### src/rtl/tio_sync_ctrl.sv
// ----------------------------------------------------------------------------
// tio_sync_ctrl
//
// Sync controller for the sysclk domain. When the TURF sends a sync request,
// the block waits sync_offset sysclks. It then pulses sync_o, which resets the
// internal sync sequence phase to 0 and reloads the free-running sysclk
// counter with clk_offset. If external sync was enabled when the request was
// captured, the block also drives ext_sync_o for EXT_SYNC_LEN cycles. That
// pulse starts in the same cycle as sync_o.
//
// The configuration inputs are quasi-static and come from another clock
// domain. They are sampled only when a request is accepted, so changing them
// mid-operation has no effect.
//
// Optional feature macro: TIO_SYNC_STATUS_EN
//   Defining it adds the sync_count_o and sync_err_o status ports.
//
// Ports
//   sys_clk_i        in   system clock (only clock)
//   sys_rst_n_i      in   synchronous active-low reset
//   sync_req_i       in   1-cycle sync request
//   sync_offset_i    in   [7:0] delay from request to sync, in sysclks
//   en_ext_sync_i    in   enable for the external sync pulse
//   clk_offset_i     in   [7:0] value loaded into the sysclk counter at sync
//   sync_o           out  1-cycle internal sync-sequence reset pulse
//   ext_sync_o       out  external sync pulse, EXT_SYNC_LEN cycles long
//   sysclk_count_o   out  [COUNT_WIDTH-1:0] free-running sysclk counter
//   seq_phase_o      out  [PHASE_W-1:0] sync sequence phase
//   sync_busy_o      out  high while a request is in progress
//   sync_count_o     out  [15:0] number of sync_o pulses (status build only)
//   sync_err_o       out  sticky: request seen while busy (status build only)
// ----------------------------------------------------------------------------
module tio_sync_ctrl #(
    parameter int COUNT_WIDTH  = 32,
    parameter int SEQ_LEN      = 8,
    parameter int EXT_SYNC_LEN = 4,
    localparam int PHASE_W     = (SEQ_LEN > 1) ? $clog2(SEQ_LEN) : 1
) (
    input  logic                   sys_clk_i,
    input  logic                   sys_rst_n_i,
    input  logic                   sync_req_i,
    input  logic [7:0]             sync_offset_i,
    input  logic                   en_ext_sync_i,
    input  logic [7:0]             clk_offset_i,
    output logic                   sync_o,
    output logic                   ext_sync_o,
    output logic [COUNT_WIDTH-1:0] sysclk_count_o,
    output logic [PHASE_W-1:0]     seq_phase_o,
    output logic                   sync_busy_o
`ifdef TIO_SYNC_STATUS_EN
    ,
    output logic [15:0]            sync_count_o,
    output logic                   sync_err_o
`endif
);

    typedef enum logic [1:0] {
        ST_IDLE,
        ST_WAIT,
        ST_FIRE,
        ST_EXT
    } state_t;

    state_t                 state_q,   state_d;
    logic [7:0]             dcnt_q,    dcnt_d;
    logic [7:0]             clk_off_q, clk_off_d;
    logic                   ext_en_q,  ext_en_d;
    logic                   sync_q,    sync_d;
    logic                   ext_q,     ext_d;
    logic [7:0]             ext_cnt_q, ext_cnt_d;
    logic [COUNT_WIDTH-1:0] count_q,   count_d;
    logic [PHASE_W-1:0]     phase_q,   phase_d;
    logic                   busy_q,    busy_d;

    always_comb begin
        state_d   = state_q;
        dcnt_d    = dcnt_q;
        clk_off_d = clk_off_q;
        ext_en_d  = ext_en_q;
        sync_d    = 1'b0;
        ext_d     = ext_q;
        ext_cnt_d = ext_cnt_q;
        count_d   = count_q + COUNT_WIDTH'(1);
        phase_d   = (phase_q == PHASE_W'(SEQ_LEN - 1)) ? '0 : phase_q + PHASE_W'(1);

        case (state_q)
            ST_IDLE: begin
                // busy_q also covers the cycle in which sync_o or ext_sync_o is
                // still high after the FSM has already returned to IDLE.
                if (sync_req_i && !busy_q) begin
                    dcnt_d    = sync_offset_i;
                    clk_off_d = clk_offset_i;
                    ext_en_d  = en_ext_sync_i;
                    state_d   = ST_WAIT;
                end
            end
            ST_WAIT: begin
                if (dcnt_q == 8'd0) begin
                    state_d = ST_FIRE;
                end else begin
                    dcnt_d = dcnt_q - 8'd1;
                end
            end
            ST_FIRE: begin
                // Counter reload, phase reset and the pulses all land on the
                // same edge, so they become visible together with sync_o.
                sync_d  = 1'b1;
                count_d = COUNT_WIDTH'(clk_off_q);
                phase_d = '0;
                if (ext_en_q) begin
                    ext_d     = 1'b1;
                    ext_cnt_d = 8'(EXT_SYNC_LEN - 1);
                    state_d   = ST_EXT;
                end else begin
                    state_d = ST_IDLE;
                end
            end
            ST_EXT: begin
                if (ext_cnt_q == 8'd0) begin
                    ext_d   = 1'b0;
                    state_d = ST_IDLE;
                end else begin
                    ext_cnt_d = ext_cnt_q - 8'd1;
                end
            end
            default: begin
                state_d = ST_IDLE;
                ext_d   = 1'b0;
            end
        endcase

        busy_d = (state_d != ST_IDLE) || sync_d || ext_d;
    end

    always_ff @(posedge sys_clk_i) begin
        if (!sys_rst_n_i) begin
            state_q   <= ST_IDLE;
            dcnt_q    <= '0;
            clk_off_q <= '0;
            ext_en_q  <= 1'b0;
            sync_q    <= 1'b0;
            ext_q     <= 1'b0;
            ext_cnt_q <= '0;
            count_q   <= '0;
            phase_q   <= '0;
            busy_q    <= 1'b0;
        end else begin
            state_q   <= state_d;
            dcnt_q    <= dcnt_d;
            clk_off_q <= clk_off_d;
            ext_en_q  <= ext_en_d;
            sync_q    <= sync_d;
            ext_q     <= ext_d;
            ext_cnt_q <= ext_cnt_d;
            count_q   <= count_d;
            phase_q   <= phase_d;
            busy_q    <= busy_d;
        end
    end

    assign sync_o         = sync_q;
    assign ext_sync_o     = ext_q;
    assign sysclk_count_o = count_q;
    assign seq_phase_o    = phase_q;
    assign sync_busy_o    = busy_q;

`ifdef TIO_SYNC_STATUS_EN
    logic [15:0] sync_cnt_q, sync_cnt_d;
    logic        err_q,      err_d;

    always_comb begin
        // The count advances on the same edge that raises sync_o.
        sync_cnt_d = sync_d ? sync_cnt_q + 16'd1 : sync_cnt_q;
        err_d      = err_q | (sync_req_i & busy_q);
    end

    always_ff @(posedge sys_clk_i) begin
        if (!sys_rst_n_i) begin
            sync_cnt_q <= '0;
            err_q      <= 1'b0;
        end else begin
            sync_cnt_q <= sync_cnt_d;
            err_q      <= err_d;
        end
    end

    assign sync_count_o = sync_cnt_q;
    assign sync_err_o   = err_q;
`endif

endmodule

### config.mk
export PLATFORM = asap7
export DESIGN_NAME = tio_sync_ctrl
export DESIGN_NICKNAME = d
export VERILOG_FILES = /design/src/rtl/tio_sync_ctrl.sv
export SDC_FILE = /design/constraint.sdc
export NUM_CORES = 1
export LEC_CHECK = 0
export BUFFER_PORTS_ARGS = -buffer_cell BUFx3_ASAP7_75t_R
export CELL_PAD_IN_SITES_DETAIL_PLACEMENT = 1
export CELL_PAD_IN_SITES_GLOBAL_PLACEMENT = 1
export CORE_AREA = 2 2 11.8 12
export CORNER = TC
export DETAILED_ROUTE_END_ITERATION = 7
export DIE_AREA = 0 0 13.8 14
export PLACE_DENSITY = 0.9
export SETUP_SLACK_MARGIN = 40.0
export SYNTH_ARGS = -nofsm -noshare
export SYNTH_HDL_FRONTEND = slang
export SYNTH_SLANG_ARGS = --single-unit
### constraint.sdc
# times in ps, capacitances in fF
create_clock -name sys_clk_i -period 460 [get_ports sys_clk_i]
set_clock_uncertainty 10 [all_clocks]
set_input_delay 92 -clock sys_clk_i [delete_from_list [all_inputs] [get_ports sys_clk_i]]
set_output_delay 92 -clock sys_clk_i [all_outputs]
set_load 1 [all_outputs]
==> results_dict.tcl, run 1 <==
set metrics [dict create \
    status "finished clean" \
    maxCapViolCount 0 \
    synth_largest_area_cell "DFFHQNx1" \
    path_cells "OR5x1 > OR4x1 > OR3x1 > OR3x1 > AOI21x1" \
    synth-seq-cells 65 \
    timing.hold.ws_ps 42.9 \
    tns_ps 0 \
    gp_congestion 0.546 \
    grt_pass1_wl_um 1470 \
    via_per_inst 6.80 \
    dp.cells 471 \
    overflow 0 \
    yosysWarnings 1 \
    worstSkewPairLatency_ps 63 \
    post-place-ws_ps 89.4 \
    final_common_cell "DFFHQNx1" \
    cts_tree "done" \
    power_leakage_nw 49.3 \
    clk_pin_slew_ps 33 \
    ys.flop_type "DFFHQNx1" \
    async_reset_ff_share_pct 0 \
    cts_buffer_depth 2 \
    p_clk_share_pct 25.2 \
    clock_sinks 65 \
    cts_buffers 9 \
    io-pin-count 58 \
    slew_viol_final 0 \
    critical_path_class "register to register" \
    cp_max_fo 13 \
    fmax_ghz 2.66 \
    pwr-share-seq_pct 49.7 \
    wl_per_cell_um 1.85 \
    path_delay_family "simple AND/OR/NAND/NOR gates" \
    combPwrFrac_pct 25.1 \
    critPathMaxStageDelay_ps 80 \
    syn-instance-count 357 \
    drc 0 \
    core_um2 94.5 \
    dieArea_um2 193 \
    ir_worst_vdd_mv 1.96 \
    synth_area_leaders "DFFHQNx1 (42%), NAND2x1 (5.6%), AND3x1 (5.4%)" \
    root_buffer "BUFx2" \
    synth_area_per_cell_um2 0.126 \
    slowest_stage "OR4x1" \
    cts_resized 0 \
    n_antenna_cell 0 \
    hold_viol 0 \
    p_sw_mw 0.129 \
    crit_required_ps 497 \
    syn_nets 377 \
    numPortBuffers 57 \
    total_power_mw 0.424 \
    setup_viol 0 \
    grt_max_degree 40 \
    grt_usage_pct 5.68 \
    hold_path.class "primary input to register" \
    final_cell_count_no_fill 486 \
    grt_pass1_vias 3154 \
    fp.dieW_um 13.8 \
    worst-path-buf-inv 0 \
    mostFrequentLayoutCells "DFFHQNx1 (65), BUFx3 (58), INVx1 (54)" \
    arrival_ps 413 \
    via_count 3305 \
    num_rows 36 \
    firstDrtPassIters 4 \
    first_iter_violations 108 \
    die_h_um 14 \
    start_kind "register" \
    finalCritPeriodShare_pct 81.8 \
    cpMostUsedCell "OR3x1" \
    drt-total-wl_um 897 \
    holdBufCountCts 0 \
    yosysUniqueCellTypes 29 \
    postRouteAntennaNets 0 \
    syn_area_um2 45.1 \
    initial_core_util_pct 47.7 \
    p_int_mw 0.295 \
    synth_seq_area_share_pct 42.0 \
    crit_path_end_kind "register" \
    worstMarginPinSlew_ps 114 \
    dp_hpwl_um 682 \
    worst_slack_ps 83.8 \
    rsz0062_at_grt "no" \
    cts_setup_buffers 0 \
    maxSlewHeadroom_pct 64.5 \
    syn_to_final_growth_pct 16.3 \
    final_layout_size_suffix_gt1_share_pct 30.9 \
    powerDensity_nw_per_um2 8080 \
    fin_crit_ps 376 \
    htree_levels 3 \
    p_sw_share_pct 30.4 \
    yosysTopAreaCellShare_pct 42.0 \
    final_nets 430 \
]
-- synth_stat cells (2+ instances only) --
library cell / instances
NAND2x1: 29
AO32x1: 8
BUFx2: 14
OAI21x1: 18
XOR2x2: 2
OR2x2: 10
AO21x1: 14
OA21x2: 10
OA211x2: 18
OR4x1: 12
INVx1: 54
AOI211x1: 2
DFFHQNx1: 65
OR5x1: 2
AO22x1: 3
AND3x1: 28
NOR2x1: 12
AND2x2: 11
AND4x1: 9
XNOR2x2: 4
AND5x1: 2
OR3x1: 17
AOI21x1: 7
-- registers in the layout, summed over array words and instances (netlist names) --
name,count
clk_off_q,8
dcnt_q,8
ext_cnt_q,8
ext_en_q,1
ext_sync_o,1
seq_phase_o,3
state_q,2
sync_busy_o,1
sync_o,1
sysclk_count_o,32
-- metrics by stage --
step / util (%) / cell area (um^2)
after global routing: 55.5 / 52.5
after CTS: 55.5 / 52.5
after floorplan: - / 45.1
final: 55.5 / 52.5
after global placement: 54.0 / 51.0
after detailed placement: 54.0 / 51.0
-- per-layer routing --
metal	share of wire [%]	routed length, um	up-vias	GRT usage, %
M4	9.7	87	31	2.56
M1	-	-	1335	-
M7	0	0	-	0
M5	2.6	23	0	1.90
M3	48	431	167	11.2
M2	39	354	1772	12.1
M6	0	0	0	0
-- worst min-delay path: cells and delay by family --
kind | cells | cell delay [ps]
buffers and inverters | 1 | 14
AOI/OAI and AO/OA | 2 | 25
-- final timing paths --
| kind | from | slack, ps | end | depth (start not counted) |
|---|---|---|---|---|
| max | sysclk_count_o[3] | 84 | sysclk_count_o[28] | 5 |
| min | sync_offset_i[4] | 43 | dcnt_q[4] | 3 |
| max reg2reg | sysclk_count_o[3] | 84 | sysclk_count_o[28] | 5 |
| min reg2reg | sysclk_count_o[24] | 47 | sysclk_count_o[24] | 1 |
-- cell type report --
cell class              count  area [um^2]
flip-flops and latches     65         19.0
repair buffers             58         5.07
inverters                  54         2.36
fillers                   694         42.0
well taps                  72         2.10
clock inverters             1       0.0729
clock buffers              14         1.37
multi-input cells         222         22.5
-- power groups by stage --
stage | combinational (mW) | sequential [mW] | clock [mW]
detailed placement | 0.106 | 0.219 | 0
floorplan | 0.0921 | 0.216 | 0
global route | 0.113 | 0.212 | 0.113
global placement | 0.106 | 0.218 | 0
finish | 0.107 | 0.211 | 0.107
CTS | 0.107 | 0.211 | 0.108
-- cells by family (layout without fill, tap and decap cells) --
kind of cell              count (synthesis)  count (layout)  synth area share (%)
AOI/OAI and AO/OA                        82              82                  20.6
xor gates and xnor gates                  6               6                  2.13
buffers and inverters                    70             127                  8.02
DFF                                      65              65                  42.0
and+or+nand+nor                         134             134                  27.2
Power figures use the tool's default switching activity.
==> inputs of run 2 (changes only) <==
Settings changed: CORE_AREA 2 2 11.8 12 to 2 2 12.3 12.5, DIE_AREA 0 0 13.8 14 to 0 0 14.3 14.5, PLACE_DENSITY 0.9 to 0.83.
Clock period 460 ps to 350 ps, I/O delays scaled along.
==> results_dict.tcl, run 2 (synthesis gave the netlist of run 1 again) <==
set metrics [dict create \
    rsz0062_at_grt "yes" \
    multi_input_area_um2 22.6 \
    num_rows 38 \
    firstDrtPassIters 4 \
    die_h_um 14.5 \
    drt-total-wl_um 923 \
    via_per_inst 6.43 \
    postRouteAntennaNets 0 \
    arrival_ps 347 \
    clock_sinks 65 \
    crit_path_end_kind "register" \
    cts_buffers 9 \
    numPortBuffers 57 \
    fmax_ghz 3.25 \
    io-pin-count 58 \
    grt_use_m3_pct 10.4 \
    final_nets 450 \
    initial_core_util_pct 43.1 \
    grtUsagem2_pct 12.1 \
    cp-startpoint "sysclk_count_o[1]" \
    final_layout_size_suffix_gt1_share_pct 34.6 \
    maxSlewHeadroom_pct 64.9 \
    fin_crit_ps 308 \
    worst_slack_ps 41.9 \
    seqCellArea_um2 19.0 \
    cp-endpoint "sysclk_count_o[24]" \
    m4_usage_pct 2.26 \
    largest_register_ffs 32 \
    cts_tree "done" \
    grt_max_degree 40 \
    grt_pass1_wl_um 1510 \
    reg2reg_from "sysclk_count_o[1]" \
    cts_buffer_depth 2 \
    cp_max_fo 5 \
    htree_levels 3 \
    core_um2 105 \
    dp_hpwl_um 693 \
    gp_congestion 0.517 \
    drc 0 \
    root_buffer "BUFx2" \
    power_leakage_nw 53.9 \
    worstMarginPinSlew_ps 112 \
    n_antenna_cell 0 \
    nFillCells 744 \
    top_usage_layer "M2" \
    via_count 3281 \
    status "finished clean" \
    maxCapViolCount 0 \
    hold_path.class "primary input to register" \
    slew_viol_final 0 \
    worstSkewPairLatency_ps 63 \
    finalCritPeriodShare_pct 88.0 \
    crit_required_ps 389 \
    grt_pass1_vias 3109 \
    powerDensity_nw_per_um2 10700 \
    overflow 0 \
    clk_pin_slew_ps 32 \
    post-place-ws_ps -0.579 \
    grt_usage_pct 5.50 \
    syn_to_final_growth_pct 21.4 \
    ir_worst_vdd_mv 3.41 \
    fp.dieW_um 14.3 \
    total_power_mw 0.588 \
    first_iter_violations 83 \
    wl_per_cell_um 1.81 \
    reg2reg_slack_ps 42 \
    hold_viol 0 \
    reg2regPathDepth 6 \
    start_kind "register" \
    final_common_cell "BUFx3" \
    mostFrequentLayoutCells "BUFx3 (77), DFFHQNx1 (65), INVx1 (54)" \
    critical_path_class "register to register" \
    r2r_end "sysclk_count_o[24]" \
    dieArea_um2 207 \
    setup_viol 0 \
]
run 2: cell count changes in the layout (fill, tap and decap cells not counted), sizes merged:
cell  previous run  this run
BUF             72        93
INV             55        54
run 2: worst min path at each step:
stage | start | to | slack, ps | depth (start not counted)
CTS | sync_offset_i[4] | dcnt_q[4] | 17 | 3
global placement | sysclk_count_o[28] | sysclk_count_o[28] | 47 | 1
floorplan | sysclk_count_o[28] | sysclk_count_o[28] | 45 | 1
detailed placement | sysclk_count_o[28] | sysclk_count_o[28] | 49 | 1
finish | sync_offset_i[4] | dcnt_q[4] | 20 | 3
global route | clk_offset_i[7] | clk_off_q[7] | 14 | 2
run 2: where the power goes:
group          internal [mW]  leakage, nW  switching [mW]  total (mW)
Combinational         0.0746         37.3          0.0755       0.150
Clock                 0.0884         2.22          0.0754       0.164
Sequential             0.255         14.4          0.0192       0.274
Total                  0.418         53.9           0.170       0.588
run 2: timing repair:
| action | CTS | global route |
|---|---|---|
| gates resized for setup | 4 | 0 |
| endpoints found under the setup margin | 16 | 6 |
| setup buffers | 5 | 6 |
| hold buffers | 0 | 0 |
| pin swaps | 5 | 4 |
| gates cloned | 0 | 0 |
| endpoints found under the hold margin | 0 | 0 |
run 2: metrics by stage:
step	instance area (um^2)	cells	hold WS, ps	util, %	TNS (ps)
floorplan	45.1	357	44.7	-	0
global placement	51.9	484	47.3	49.6	0
finish	54.7	510	20.1	52.3	0
CTS	54.2	504	16.6	51.8	0
global route	54.7	510	14.1	52.3	0
detailed placement	51.9	484	49.4	49.6	-0.579
run 2: cell type report:
| class | count | area share (%) |
|---|---|---|
| inverter | 54 | 4.31 |
| multi-input combinational | 222 | 41.2 |
| clock buffer | 15 | 3.22 |
| tap | 76 | 4.05 |
| timing repair buffer | 78 | 12.6 |
| sequential | 65 | 34.6 |
run 2: worst max-delay path: stages (launching register included):
cell and delay [ps]:
DFFHQNx1 58, OR5x1 54, OR4x2 56, BUFx6f 25, OR3x1 39, OR3x1 38, AOI21x1 14
run 2: per-layer routing:
metal / vias to the layer above / routed length, um
M4: 43 / 57
M7: - / 0
M5: 0 / 41
M2: 1749 / 386
M1: 1375 / -
M6: 0 / 0
M3: 114 / 439
